===== config.mk =====
export PLATFORM = asap7
export DESIGN_NAME = c1_bus_arbiter
export DESIGN_NICKNAME = d
export VERILOG_FILES = /design/src/rtl/c1_bus_arbiter.sv
export SDC_FILE = /design/constraint.sdc
export NUM_CORES = 1
export LEC_CHECK = 0
export BUFFER_PORTS_ARGS = -buffer_cell BUFx2_ASAP7_75t_R
export CORE_MARGIN = 0.75
export CORE_UTILIZATION = 51
export CORNER = TC
export DETAILED_ROUTE_END_ITERATION = 6
export HOLD_SLACK_MARGIN = 10.0
export PLACE_DENSITY = 0.83
export SETUP_SLACK_MARGIN = 15.0
export SYNTH_ARGS = -nofsm -noshare
export SYNTH_HDL_FRONTEND = slang
export SYNTH_SLANG_ARGS = --single-unit

===== constraint.sdc =====
# times in ps, capacitances in fF
create_clock -name clk -period 530 [get_ports clk]
set_input_delay 79.5 -clock clk [delete_from_list [all_inputs] [get_ports clk]]
set_output_delay 79.5 -clock clk [all_outputs]
set_load 1 [all_outputs]

===== src/rtl/c1_bus_arbiter.sv =====
// Round-robin owner of the shared cache-side C1/A1/D1 bus: grants one CPU requester,
// sequences the C1 command/address/data phases and returns the cache response.
// Optional response watchdog is built when RESPONSE_TIMEOUT_EN is defined.
module c1_bus_arbiter #(
    parameter int NREQ    = 2,
    parameter int TIMEOUT = 64
) (
    input  logic                 clk,
    input  logic                 reset,
    input  logic [NREQ-1:0]      req_valid,
    output logic [NREQ-1:0]      req_ready,
    input  logic [3*NREQ-1:0]    req_cmd,
    input  logic [19*NREQ-1:0]   req_addr,
    input  logic [32*NREQ-1:0]   req_wdata,
    output logic [NREQ-1:0]      rsp_valid,
    output logic [31:0]          rsp_rdata,
    output logic                 rsp_err,
    output logic [2:0]           c1_out,
    output logic                 c1_oe,
    output logic [14:0]          a1_out,
    output logic [15:0]          d1_out,
    output logic                 d1_oe,
    input  logic [2:0]           c1_in,
    input  logic [15:0]          d1_in,
    output logic                 busy
);
    localparam int IW = (NREQ > 1) ? $clog2(NREQ) : 1;
    localparam logic [2:0] CMD_READ8   = 3'd1;
    localparam logic [2:0] CMD_READ16  = 3'd2;
    localparam logic [2:0] CMD_READ32  = 3'd3;
    localparam logic [2:0] CMD_WRITE8  = 3'd5;
    localparam logic [2:0] CMD_WRITE32 = 3'd7;
    localparam logic [2:0] C1_RESPONSE = 3'd7;

    typedef enum logic [2:0] {
        ST_IDLE, ST_ADDR1, ST_ADDR2, ST_DATA2, ST_WAIT_RSP, ST_RSP2, ST_DONE
    } state_t;

    state_t        state_r, state_nx_s;
    logic [IW-1:0] rr_r, owner_r, win_s, off_s;
    logic [NREQ-1:0] elig_s, rot_s;
    logic          win_found_s;
    logic [2:0]    cmd_r;
    logic [18:0]   addr_r;
    logic [31:0]   wdata_r, rdata_r;
    logic          err_r, rsp_seen_s, is_write_s, timeout_s;
    logic [2:0]    cmd_a_s   [NREQ];
    logic [18:0]   addr_a_s  [NREQ];
    logic [31:0]   wdata_a_s [NREQ];

    for (genvar g = 0; g < NREQ; g++) begin : g_unpack
        assign cmd_a_s[g]   = req_cmd[3*g +: 3];
        assign addr_a_s[g]  = req_addr[19*g +: 19];
        assign wdata_a_s[g] = req_wdata[32*g +: 32];
        assign elig_s[g]    = req_valid[g] && (req_cmd[3*g +: 3] != 3'd0);
    end

    assign rsp_seen_s = (c1_in == C1_RESPONSE);
    assign is_write_s = cmd_r[2] && (cmd_r[1:0] != 2'd0);
    assign busy       = (state_r != ST_IDLE);
    assign rsp_rdata  = rdata_r;
    assign rsp_err    = err_r;

`ifdef RESPONSE_TIMEOUT_EN
    localparam int CW = $clog2(TIMEOUT + 1);
    logic [CW-1:0] wd_cnt_r;

    // Watchdog: zero on entry to WAIT_RSP, counts through WAIT_RSP and RSP2.
    always_ff @(posedge clk or posedge reset) begin
        if (reset) begin
            wd_cnt_r <= '0;
        end else if ((state_r == ST_WAIT_RSP) || (state_r == ST_RSP2)) begin
            wd_cnt_r <= wd_cnt_r + CW'(1);
        end else begin
            wd_cnt_r <= '0;
        end
    end
    assign timeout_s = (wd_cnt_r >= CW'(TIMEOUT - 1));
`else
    logic unused_timeout_s;
    assign unused_timeout_s = (TIMEOUT > 0);
    assign timeout_s        = 1'b0;
`endif

    // Round-robin pick: rotate eligibility so the rr pointer sits at bit 0.
    always_comb begin
        rot_s       = NREQ'({elig_s, elig_s} >> rr_r);
        win_found_s = |rot_s;
        off_s       = '0;
        for (int k = NREQ - 1; k >= 0; k--) begin
            off_s = rot_s[k] ? IW'(k) : off_s;
        end
        win_s = IW'((int'(rr_r) + int'(off_s)) % NREQ);
    end

    // Bus phase decode and next-state selection.
    always_comb begin
        state_nx_s = state_r;
        req_ready  = '0;
        rsp_valid  = '0;
        c1_oe      = 1'b0;
        c1_out     = 3'd0;
        a1_out     = 15'd0;
        d1_oe      = 1'b0;
        d1_out     = 16'd0;
        case (state_r)
            ST_IDLE: begin
                if (win_found_s && !reset) begin
                    req_ready[win_s] = 1'b1;
                    state_nx_s       = ST_ADDR1;
                end else begin
                    state_nx_s = ST_IDLE;
                end
            end
            ST_ADDR1: begin
                c1_oe      = 1'b1;
                c1_out     = cmd_r;
                a1_out     = addr_r[18:4];
                state_nx_s = ST_ADDR2;
            end
            ST_ADDR2: begin
                c1_oe  = 1'b1;
                c1_out = cmd_r;
                a1_out = {11'd0, addr_r[3:0]};
                if (is_write_s) begin
                    d1_oe  = 1'b1;
                    d1_out = (cmd_r == CMD_WRITE8) ? {8'd0, wdata_r[7:0]} : wdata_r[15:0];
                end else begin
                    d1_oe = 1'b0;
                end
                state_nx_s = (cmd_r == CMD_WRITE32) ? ST_DATA2 : ST_WAIT_RSP;
            end
            ST_DATA2: begin
                c1_oe      = 1'b1;
                c1_out     = cmd_r;
                d1_oe      = 1'b1;
                d1_out     = wdata_r[31:16];
                state_nx_s = ST_WAIT_RSP;
            end
            ST_WAIT_RSP: begin
                if (rsp_seen_s) begin
                    state_nx_s = (cmd_r == CMD_READ32) ? ST_RSP2 : ST_DONE;
                end else if (timeout_s) begin
                    state_nx_s = ST_DONE;
                end else begin
                    state_nx_s = ST_WAIT_RSP;
                end
            end
            ST_RSP2: begin
                if (rsp_seen_s || timeout_s) begin
                    state_nx_s = ST_DONE;
                end else begin
                    state_nx_s = ST_RSP2;
                end
            end
            ST_DONE: begin
                rsp_valid[owner_r] = 1'b1;
                state_nx_s         = ST_IDLE;
            end
            default: state_nx_s = ST_IDLE;
        endcase
    end

    // State register.
    always_ff @(posedge clk or posedge reset) begin
        if (reset) begin
            state_r <= ST_IDLE;
        end else begin
            state_r <= state_nx_s;
        end
    end

    // Grant capture and response assembly; a response beats a same-cycle timeout.
    always_ff @(posedge clk or posedge reset) begin
        if (reset) begin
            rr_r    <= '0;
            owner_r <= '0;
            cmd_r   <= 3'd0;
            addr_r  <= 19'd0;
            wdata_r <= 32'd0;
            rdata_r <= 32'd0;
            err_r   <= 1'b0;
        end else begin
            case (state_r)
                ST_IDLE: begin
                    if (win_found_s) begin
                        owner_r <= win_s;
                        rr_r    <= IW'((int'(win_s) + 1) % NREQ);
                        cmd_r   <= cmd_a_s[win_s];
                        addr_r  <= addr_a_s[win_s];
                        wdata_r <= wdata_a_s[win_s];
                        rdata_r <= 32'd0;
                        err_r   <= 1'b0;
                    end
                end
                ST_WAIT_RSP: begin
                    if (rsp_seen_s) begin
                        case (cmd_r)
                            CMD_READ8:  rdata_r <= {24'd0, d1_in[7:0]};
                            CMD_READ16: rdata_r <= {16'd0, d1_in};
                            CMD_READ32: rdata_r <= {16'd0, d1_in};
                            default:    rdata_r <= 32'd0;
                        endcase
                    end else if (timeout_s) begin
                        rdata_r <= 32'd0;
                        err_r   <= 1'b1;
                    end
                end
                ST_RSP2: begin
                    if (rsp_seen_s) begin
                        rdata_r[31:16] <= d1_in;
                    end else if (timeout_s) begin
                        rdata_r <= 32'd0;
                        err_r   <= 1'b1;
                    end
                end
                default: begin
                    rdata_r <= rdata_r;
                end
            endcase
        end
    end
endmodule


# Word-level counts from Yosys, hierarchy flattened
# Index checks and enable logic that the tools add are counted.
[classes] n_addsub=2 multipliers=0 div_mod_pow=0 n_lt_le_gt_ge=5 eq_ne=15 shifts=1 mux=37 n_bitwise=2 n_reduce_logical=20
[ops] op="2-to-1 mux 32 bit" count=5
[ops] op="one-hot mux 32 bit (3 select lines)" count=1
[ops] op="one-hot mux 16 bit (2 select lines)" count=2
[ops] op="2-to-1 mux 19 bit" count=3
[ops] op="2-to-1 mux 16 bit" count=3
[ops] op="one-hot mux 15 bit (2 select lines)" count=1
[ops] op="== test 3 bit (second input constant)" count=6
[ops] op="one-hot mux 3 bit (6 select lines)" count=1
[ops] op="2-to-1 mux 3 bit" count=5
[ops] op="== test 3 x 2 -> 1 bit (second input constant)" count=4
[ops] op="2-to-1 mux 2 bit" count=6
[ops] op="nonzero test 3 bit" count=4
[ops] op="AND reduction 4 bit" count=2
[ops] op="2-to-1 mux 1 bit" count=7
[ops] op="== test 3 x 1 -> 1 bit (second input constant)" count=2
[ops] op="logical AND 1 bit" count=6
[ops] op="inequality test 2 bit (second input constant)" count=3
[ops] op="less-than comparator 1 x 2 -> 1 bit (second input constant)" count=2
[ops] op="nonzero test 2 bit" count=2
[ops] op="OR reduction 2 bit" count=2
[ops] op=">> shifter 4 x 1 -> 2 bit" count=1
[ops] op="logical NOT 3 bit" count=1
[ops] op="OR reduction 3 bit" count=1
[ops] op="demux 1 bit (select 1 bit)" count=2
[ops] op="9 further kinds" count=10
[totals] ff_bits=91 latch_bits=0 ramBits=0 romBits=0 in_bits=131 out_inout_bits=74 wordCells=90 memories=0

# Longest topological paths before layout
# Gate-level depths: netlist (run 1).
[logic_depth] word_depth=12 depth_mapped=7 ltp_nobuf=4

# Worst setup path after synthesis (run 1)
# OpenSTA, ideal clock, no wires.
[synth_path] kind="in2out" start="input reset" end="output req_ready[0]" arrival_time_ps=415.7 t_required_ps=450.5 path_slack_ps=34.8 stages=2 n_path_buf=0 cell_sequence="INVx1 AND2x2"
[synth_between] elab_chain_len=4
[synth_lines] element="start: declaration" line_no="9" source="input logic reset,"
[synth_lines] element="logical NOT 1 bit (no source line)"
[synth_lines] element="logical AND 1 bit" line_no="108" source="if (win_found_s && !reset) begin"
[synth_lines] element="2-to-1 mux 2 bit" line_no="108"
[synth_lines] element="2-to-1 mux 2 bit" line_no="106" source="case (state_r)"
[synth_lines] element="end: declaration" line_no="11" source="output logic [NREQ-1:0] req_ready,"
# No other way between the ends.

# Worst setup path in the final report (run 1)
[layout_path] start="register state_r[2]" end="output d1_out[13]"
[layout_between] elab_chain_len=2 word_cells_on_any_way=3 classes_between="2 x eq/ne; 1 x mux"
[layout_lines] element="start: declaration" line_no="39" source="state_t state_r, state_nx_s;"
[layout_lines] element="start signal: assignment" line_no="169" source="state_r <= state_nx_s;"
[layout_lines] element="== test 3 x 2 -> 1 bit" line_no="106"
[layout_lines] element="one-hot mux 16 bit (2 select lines) *" line_no="106"
[layout_lines] element="end: declaration" line_no="21" source="output logic [15:0] d1_out,"
# Every way passes the cells marked *; elsewhere a longest branch is shown, timed or not.

==> flow_metrics.py, run 1 <==
metrics = {
    "floorplan": {
        "core_area_sq_um": 130.4,
        "io_pins": 205,
        "die_area_sq_um": 169.4,
        "rows": 42,
        "initial_core_util_pct": 51.87,
        "dieHeight_um": 13.02,
        "fp.dieW_um": 13.02,
    },
    "finish": {
        "n_antenna_cell": 0,
        "drive_gt1_share_pct": 45.34,
        "fillers": 682,
        "layout.nets": 812,
        "utilization_pct": 66.16,
        "syn2layout_area_growth_pct": 27.57,
    },
    "timing": {
        "period_minus_slack_ps": 446.8,
        "final_max_slew_viol_count": 0,
        "hold_viol_final": 0,
        "rsz0062_at_grt": "no",
        "hold_slack_ps": 31.92,
        "finClkSkew_ps": 3.666,
        "setup_ws_ps": 83.17,
        "period_share_pct": 84.31,
        "max_freq_ghz": 2.238,
        "fin_tns_setup_ps": 0,
        "max_slew.worst_pin.slew_ps": 237.2,
        "slew_headroom_pct": 25.89,
        "setup_violations": 0,
    },
    "clocking": {
        "cts_setup_buffers": 0,
        "clk_latency_ps": 64,
        "cts_hold_buf": 0,
        "root_buffer": "BUFx4",
        "cts_tree": "built",
        "cts.clk_slew.worst_paths_ps": 26,
        "numCtsBuffers": 9,
        "cts-resized-gates": 0,
        "cts_sinks": 91,
        "htree_levels": 3,
        "clock_path_buffers": 2,
    },
    "global_route": {
        "grt_max_degree": 60,
        "grt-ovfl-total": 0,
        "grt_usage_pct": 11.76,
        "grt_pass1_vias": 5140,
        "grt_pass1_wl_um": 2468,
    },
    "setup_path": {
        "slowest_delay_ps": 116,
        "start_kind": "register",
        "crit_fanout": 18,
        "path_buf_inv": 2,
        "crit_required_ps": 451,
        "ff2ff_setup_slack_ps": 201,
        "cp.arrival_ps": 367,
        "crit_type": "register to primary output",
        "crit_path_end_kind": "primary output",
        "critPathTopFamily": "simple AND/OR/NAND/NOR gates",
        "crit_chain": "INVx3, OR3x1, OAI22x1, BUFx2",
        "r2r-start": "state_r[0]$_DFF_PP0_",
        "r2r_end": "wdata_r[19]$_DFFE_PP0P_",
        "crit_slowest_cell": "OR3x1",
        "r2r_cells": 3,
        "path_depth": 4,
    },
    "synthesis": {
        "syn_avg_cell_area_sq_um": 0.1650,
        "synth.distinct_cells": 35,
        "synth-async-reset-ratio_pct": 100.0,
        "yosysWarnings": 1,
        "synth_seq_cells": 91,
        "ys.flop_type": "DFFASRHQNx1",
        "synthesis.area_sq_um": 67.65,
        "netlist_instances": 410,
        "synth_seq_area_share_pct": 50.99,
    },
    "routing": {
        "dr.pass1.iters": 4,
        "via_per_inst": 7.114,
        "drt-m2-wl_um": 512,
        "m4_length_um": 243,
        "antenna_left": 0,
        "avgRoutedWirePerCell_um": 2.119,
        "drt_iter0_drc": 179,
        "routed_wl_um": 1632,
        "vias": 5478,
        "drc_errors": 0,
        "m3_length_um": 750,
    },
    "worst_hold_path": {
        "worstHoldPathType": "input pin to asynchronous set/reset pin",
    },
    "pwr": {
        "combPwrFrac_pct": 45.2,
        "switching_share_pct": 38.20,
        "power_density_nw_per_um2": 10190,
        "p_sw_w": 0.0003361,
        "internal_power_w": 0.0005436,
        "p_leak_nw": 58.10,
        "vdd_drop_max_v": 0.003254,
        "seq_power_share_pct": 40.8,
        "clkPwrFrac_pct": 14.0,
    },
    "placement": {
        "dp_slack_ps": 160.4,
        "dpl.hpwl_um": 1236,
        "port_buffers": 203,
        "finalWeightedCongestion": 0.6355,
    },
    "flow_run": {
        "drv_cap": 0,
    },
    "run_status": {
        "status": "finished, final reports clean",
    },
}
==> cell usage after synthesis, types with 2 or more instances <==
library cell | instances | area (sq um)
AO21x1 | 7 | 0.6124
OR2x2 | 3 | 0.2624
BUFx12f | 6 | 1.575
AO22x1 | 16 | 2.100
AO21x2 | 12 | 1.225
NOR2x1 | 16 | 1.400
BUFx4f | 8 | 0.9331
OA31x2 | 3 | 0.6561
BUFx2 | 11 | 0.8019
AND4x1 | 19 | 1.939
NAND2x2 | 2 | 0.2916
AO222x2 | 54 | 9.448
OR3x1 | 8 | 0.6998
AND3x1 | 4 | 0.3499
BUFx3 | 5 | 0.4374
OR4x1 | 2 | 0.2041
AND2x2 | 4 | 0.3499
DFFASRHQNx1 | 91 | 34.50
AND3x2 | 2 | 0.2041
BUFx6f | 6 | 0.8748
INVx1 | 95 | 4.155
OAI22x1 | 20 | 2.916
NAND2x1 | 4 | 0.3499
==> layer usage <==
layer / share of wire, % / GRT usage (%)
M2: 31 / 25.66
M4: 15 / 4.882
M7: 0 / 0
M5: 7.7 / 6.114
M3: 46 / 21.92
M6: 0 / 0
==> placed cells by master, fill, tap and decap left out, types with 2 or more instances in the layout <==
master,count
AND2x2,4
AND3x1,4
AO21x2,12
AO21x1,7
BUFx10,2
DFFASRHQNx1,91
OR2x2,3
BUFx4,9
AO22x1,16
OA31x2,3
INVx3,5
TIEHIx1,91
AO222x2,54
BUFx2,204
NOR2x1,16
AND4x1,19
NAND2x2,2
OAI22x1,20
NAND2x1,4
OR4x1,2
BUFx3,3
OR3x1,8
AND3x2,2
INVx1,94
==> cells by family after synthesis <==
group / share of synthesized area, %
buf+inv: 13.17
simple gates: 9.806
flops: 50.99
other cells: 0.1293
compound gates: 25.91
==> sequential cells by signal, summed over array words and instances, names as in the netlist <==
name / flops
wdata_r: 32
cmd_r: 3
owner_r: 1
rsp_rdata: 32
state_r: 3
rr_r: 1
addr_r: 19
==> cell type report <==
cell class	count	area, sq um	share of cell area, %
Tap cell	84	2.449	2.838
Clock buffer	13	1.575	1.825
Sequential cell	91	34.50	39.97
Inverter	97	4.316	5.001
Tie cell	92	4.024	4.663
Timing Repair Buffer	206	15.06	17.45
Clock inverter	3	0.2187	0.2534
Multi-Input combinational cell	184	24.16	27.99
==> stage by stage <==
stage                     instances  cell area (sq um)  power [W]
after detailed placement        754              84.51  0.0007590
final                           770              86.30  0.0008798
after global routing            770              86.30  0.0009090
after global placement          754              84.51  0.0007507
after floorplan                 500              71.59  0.0007254
after CTS                       770              86.30  0.0008785
==> power groups by stage <==
| stage | registers, W | logic [W] | clock network [W] |
|---|---|---|---|
| after floorplan | 0.000345 | 0.000381 | 0 |
| after global placement | 0.000362 | 0.000389 | 0 |
| after detailed placement | 0.000363 | 0.000396 | 0 |
| after CTS | 0.000358 | 0.000397 | 0.000124 |
| after global routing | 0.000363 | 0.000416 | 0.000130 |
| final | 0.000359 | 0.000398 | 0.000123 |
==> worst max path at each step <==
stage	from	to
floorplan	reset	req_ready[0]
CTS	state_r[2]$_DFF_PP0_	d1_out[13]
finish	state_r[2]$_DFF_PP0_	d1_out[13]
global placement	state_r[2]$_DFF_PP0_	d1_out[13]
detailed placement	state_r[2]$_DFF_PP0_	d1_out[13]
global route	state_r[2]$_DFF_PP0_	d1_out[13]
No activity file was read; power rests on OpenSTA's default activity.
==> run 2: changes to the inputs <==
Settings changed: CORE_UTILIZATION 51 to 46, PLACE_DENSITY 0.83 to 0.79.
Clock period 530 ps to 405 ps, I/O delays scaled along.
==> run 2 against run 1 <==
Compared with the run above:
- sequential share of layout area decreased by 0.35 points
- sequential cell count unchanged
- cell count increased by 1.4%
- wire length increased by 0.37%
- first-iteration DRC count down 25%
- sequential power is 28% higher
- largest power group unchanged
- highest routed layer unchanged
==> flow_metrics.py, run 2 (synthesis gave the netlist of run 1 again) <==
metrics = {
    "finish": {
        "n_antenna_cell": 0,
        "final_cell_mix": "206 x BUFx2, 94 x INVx1, 91 x DFFASRHQNx1, 91 x TIEHIx1, 54 x AO222x2",
        "utilization_pct": 60.59,
        "layout.nets": 819,
        "final_area_sq_um": 87.07,
        "final_common_cell": "BUFx2",
        "drive_gt1_share_pct": 46.18,
        "syn2layout_area_growth_pct": 28.71,
    },
    "floorplan": {
        "core_area_sq_um": 143.7,
        "fp.dieW_um": 13.63,
        "dieHeight_um": 13.63,
        "io_pins": 205,
        "die_area_sq_um": 185.7,
        "rows": 44,
        "initial_core_util_pct": 47.08,
    },
    "routing": {
        "dr.pass1.iters": 4,
        "vias": 5405,
        "routed_wl_um": 1638,
        "drt_iter0_drc": 135,
        "antenna_left": 0,
        "via_per_inst": 6.921,
        "drc_errors": 0,
        "avgRoutedWirePerCell_um": 2.097,
    },
    "setup_path": {
        "slowest_delay_ps": 70,
        "r2r-start": "state_r[0]$_DFF_PP0_",
        "cp.arrival_ps": 319,
        "path_buf_inv": 2,
        "crit_fanout": 10,
        "r2r_end": "wdata_r[19]$_DFFE_PP0P_",
        "crit_path_end_kind": "primary output",
        "crit_type": "register to primary output",
        "crit_required_ps": 344,
        "ff2ff_setup_slack_ps": 86,
        "crit_slowest_cell": "DFFASRHQNx1",
        "cpMostUsedCell": "OR3x2",
        "start_kind": "register",
        "critPathTopFamily": "simple AND/OR/NAND/NOR gates",
        "r2r_cells": 5,
        "crit_chain": "INVx3, OR3x2, OR3x2, OAI22x1, BUFx2",
    },
    "timing": {
        "final_max_slew_viol_count": 0,
        "fin_tns_setup_ps": 0,
        "period_share_pct": 93.69,
        "hold_viol_final": 0,
        "setup_violations": 0,
        "finClkSkew_ps": 3.936,
        "period_minus_slack_ps": 379.5,
        "max_freq_ghz": 2.635,
        "slew_headroom_pct": 45.94,
        "rsz0062_at_grt": "no",
        "max_slew.worst_pin.slew_ps": 173.0,
    },
    "clocking": {
        "htree_levels": 3,
        "root_buffer": "BUFx4",
        "clk_latency_ps": 64,
        "cts.clk_slew.worst_paths_ps": 27,
        "cts_sinks": 91,
        "cts_tree": "built",
        "numCtsBuffers": 9,
        "clock_path_buffers": 2,
    },
    "global_route": {
        "grt_usage_pct": 10.96,
        "grt_max_degree": 89,
        "grt_pass1_vias": 5356,
        "grt-ovfl-total": 0,
        "grt_pass1_wl_um": 2523,
    },
    "pwr": {
        "vdd_drop_max_v": 0.003843,
        "p_leak_nw": 59.25,
        "power_density_nw_per_um2": 13240,
    },
    "worst_hold_path": {
        "min-delay-start": "d1_in[0]",
        "worstHoldPathType": "input pin to register",
        "min_to": "rsp_rdata[16]$_DFFE_PP0P_",
        "hold_path_depth": 2,
    },
    "run_status": {
        "status": "finished, final reports clean",
    },
    "placement": {
        "dpl_cell_area_sq_um": 85.09,
        "port_buffers": 203,
        "finalWeightedCongestion": 0.5620,
        "dpl.hpwl_um": 1257,
    },
    "flow_run": {
        "drv_cap": 0,
    },
}
-- run 2: final cells by class --
class                           count  area (sq um)
Multi-Input combinational cell    184         24.19
Clock inverter                      3        0.2333
Inverter                           97         4.316
Timing Repair Buffer              213         15.78
Tie cell                           92         4.024
Tap cell                           88         2.566
Fill cell                         750         56.63
Sequential cell                    91         34.50
Clock buffer                       13         1.473
-- run 2: per-stage QoR --
stage,setup WS (ps),std cells,hold slack [ps],total power [W]
final,25.54,781,15.40,0.001153
after global routing,18.54,781,11.33,0.001195
after CTS,18.83,781,13.07,0.001155
after detailed placement,60.68,762,68.32,0.0009982
after global placement,65.90,762,68.01,0.0009890
after floorplan,99.07,500,69.51,0.0009488
-- run 2: power by group --
group | switching (W) | internal [W] | total, W
Clock | 0.0000875 | 0.0000687 | 0.000156
Sequential | 0.0000803 | 0.000380 | 0.000461
Combinational | 0.000272 | 0.000264 | 0.000536
-- run 2: metal layers --
layer,global-route usage (%),up-vias,wire [um]
M1,-,1943,-
M2,22.78,2814,517
M3,21.78,513,773
M4,4.547,135,231
M5,4.875,0,116
M6,0,0,0
M7,0,-,0
-- run 2: what timing repair did --
| item | in CTS | in global routing |
|---|---|---|
| hold buffers | 1 | 0 |
| resized for setup | 1 | 1 |
| endpoints found under the setup margin | 17 | 8 |
| pin swaps | 0 | 0 |
| endpoints found under the hold margin | 3 | 0 |
| setup buffers | 2 | 0 |
| gates cloned | 0 | 0 |
-- run 2: how the worst max path moves through the flow --
stage                                     from            to  slack [ps]  depth (start not counted)
final                     state_r[2]$_DFF_PP0_    d1_out[14]          26                          5
after global routing      state_r[2]$_DFF_PP0_    d1_out[14]          19                          5
after CTS                 state_r[2]$_DFF_PP0_    d1_out[14]          19                          5
after detailed placement  state_r[2]$_DFF_PP0_    d1_out[14]          61                          5
after global placement    state_r[2]$_DFF_PP0_    d1_out[12]          66                          5
after floorplan                          reset  req_ready[0]          99                          2
==> run 3: changes to the inputs <==
--- a/config.mk
+++ b/config.mk
@@ -11,2 +11,3 @@
 export CORNER = TC
+export CTS_CLUSTER_SIZE = 14
 export DETAILED_ROUTE_END_ITERATION = 6
--- a/constraint.sdc
+++ b/constraint.sdc
@@ -4,2 +4,2 @@
 set_output_delay 60.75 -clock clk [all_outputs]
-set_load 1 [all_outputs]
+set_load 0.5 [all_outputs]
==> run 3 against run 2 <==
Compared with the run above:
- critical path depth unchanged
- largest cell class unchanged
- cell count increased by 1.4%
- wire length increased by 1.9%
- largest power group unchanged
- maximum frequency increased by 0.25%
- non-clock buffer count increased by 11
- worst hold slack got worse by 1.3 ps
==> flow_metrics.py, run 3 (synthesis gave the netlist of run 1 again) <==
metrics = {
    "run_status": {
        "status": "finished, final reports clean",
    },
    "timing": {
        "final_max_slew_viol_count": 0,
        "rsz0062_at_grt": "no",
        "period_minus_slack_ps": 378.5,
        "hold_viol_final": 0,
        "slew_headroom_pct": 44.04,
        "max_slew.worst_pin.slew_ps": 179.1,
        "period_share_pct": 93.46,
        "fin_tns_setup_ps": 0,
        "max_freq_ghz": 2.642,
        "finClkSkew_ps": 4.756,
        "setup_violations": 0,
    },
    "floorplan": {
        "dieHeight_um": 13.63,
        "core_area_sq_um": 143.7,
        "io_pins": 205,
        "fp.dieW_um": 13.63,
        "initial_core_util_pct": 47.08,
        "rows": 44,
        "die_area_sq_um": 185.7,
    },
    "setup_path": {
        "crit_type": "register to primary output",
        "crit_fanout": 10,
        "crit_chain": "INVx3, OR3x2, OR3x2, OAI22x1, BUFx2",
        "critPathTopFamily": "simple AND/OR/NAND/NOR gates",
        "crit_path_end_kind": "primary output",
        "slowest_delay_ps": 70,
        "cp.arrival_ps": 318,
        "crit_required_ps": 344,
        "start_kind": "register",
        "crit_slowest_cell": "DFFASRHQNx1",
        "path_buf_inv": 2,
        "cpMostUsedCell": "OR3x2",
    },
    "pwr": {
        "p_leak_nw": 60.45,
        "vdd_drop_max_v": 0.003178,
        "power_density_nw_per_um2": 13150,
    },
    "routing": {
        "drt_iter0_drc": 168,
        "drt-m2-wl_um": 538,
        "dr.pass1.iters": 4,
        "vias": 5488,
        "drc_errors": 0,
        "m4_length_um": 223,
        "avgRoutedWirePerCell_um": 2.107,
        "routed_wl_um": 1669,
        "m3_length_um": 778,
        "antenna_left": 0,
        "via_per_inst": 6.929,
    },
    "finish": {
        "seqCellArea_sq_um": 34.50,
        "syn2layout_area_growth_pct": 30.50,
        "multi_input_area_sq_um": 24.20,
        "n_antenna_cell": 0,
        "layout.nets": 830,
        "final_cell_mix": "214 x BUFx2, 94 x INVx1, 91 x DFFASRHQNx1, 91 x TIEHIx1, 54 x AO222x2",
        "utilization_pct": 61.43,
        "drive_gt1_share_pct": 47.16,
        "final_common_cell": "BUFx2",
        "fillers": 740,
    },
    "clocking": {
        "root_buffer": "BUFx4",
        "cts_sinks": 91,
        "htree_levels": 3,
        "clock_path_buffers": 2,
        "cts.clk_slew.worst_paths_ps": 29,
        "clk_latency_ps": 66,
        "cts_tree": "built",
        "numCtsBuffers": 9,
    },
    "placement": {
        "dpl.hpwl_um": 1257,
        "finalWeightedCongestion": 0.5835,
        "port_buffers": 203,
    },
    "global_route": {
        "grt-ovfl-total": 0,
        "grt_pass1_wl_um": 2538,
        "grt_max_degree": 90,
        "grt_pass1_vias": 5341,
        "grt_usage_pct": 11.06,
    },
    "worst_hold_path": {
        "worstHoldPathType": "input pin to register",
    },
    "flow_run": {
        "drv_cap": 0,
    },
}
run 3: layer usage:
layer  up-vias  GRT usage, %  part of all wire, %
M1        1965             -                    -
M2        2902         23.22                   32
M3         490         21.24                   47
M4         129         4.284                   13
M5           2         5.978                  7.7
M6           0             0                    0
M7           -             0                    0
run 3: final cells by class:
cell class / count / area share (%)
flip-flops and latches: 91 / 39.08
multi-input cells: 184 / 27.42
repair buffers: 224 / 18.86
inverters: 97 / 4.889
tie cells: 92 / 4.558
well taps: 88 / 2.907
clock buffers: 11 / 1.470
clock inverters: 5 / 0.8258
run 3: where the power goes:
group | leakage (nW) | internal [W] | switching, W
registers | 14.6 | 0.000380 | 0.0000812
logic | 43.6 | 0.000268 | 0.000266
clock network | 2.27 | 0.0000665 | 0.0000986
total | 60.4 | 0.000715 | 0.000446
run 3: worst register-to-register path, stage by stage, from the launching register on:
cell and delay, ps:
DFFASRHQNx1 67, BUFx3 32, AND3x4 36, AND3x2 42, BUFx3 62, AO222x2 62
run 3: path summary, 6_finish.rpt:
| path | startpoint | to | slack [ps] | depth (start not counted) |
|---|---|---|---|---|
| max | state_r[2]$_DFF_PP0_ | d1_out[15] | 26 | 5 |
| min | d1_in[9] | rsp_rdata[25]$_DFFE_PP0P_ | 14 | 2 |
| max reg2reg | state_r[0]$_DFF_PP0_ | wdata_r[21]$_DFFE_PP0P_ | 87 | 5 |
| min reg2reg | rsp_rdata[19]$_DFFE_PP0P_ | rsp_rdata[19]$_DFFE_PP0P_ | 67 | 2 |
| max in group asynchronous | reset | addr_r[11]$_DFFE_PP0P_ | 275 | 5 |
| min in group asynchronous | reset | addr_r[16]$_DFFE_PP0P_ | 27 | 4 |
run 3: repair_timing:
| action | CTS | global route |
|---|---|---|
| endpoints found under the setup margin | 24 | 8 |
| gates cloned | 0 | 0 |
| resized for setup | 2 | 1 |
| endpoints found under the hold margin | 2 | 9 |
| hold buffers | 2 | 9 |
| setup buffers | 3 | 0 |
run 3: metrics by stage:
stage | power [W] | hold slack (ps) | cell area (sq um) | instances | setup WS (ps)
floorplan | 0.0009403 | 66.97 | 71.60 | 500 | 100.6
global placement | 0.0009828 | 67.61 | 85.15 | 762 | 67.44
detailed placement | 0.0009917 | 67.76 | 85.15 | 762 | 61.35
CTS | 0.001159 | 10.05 | 87.61 | 783 | 19.48
global route | 0.001203 | 10.10 | 88.28 | 792 | 19.35
finish | 0.001161 | 14.05 | 88.28 | 792 | 26.48
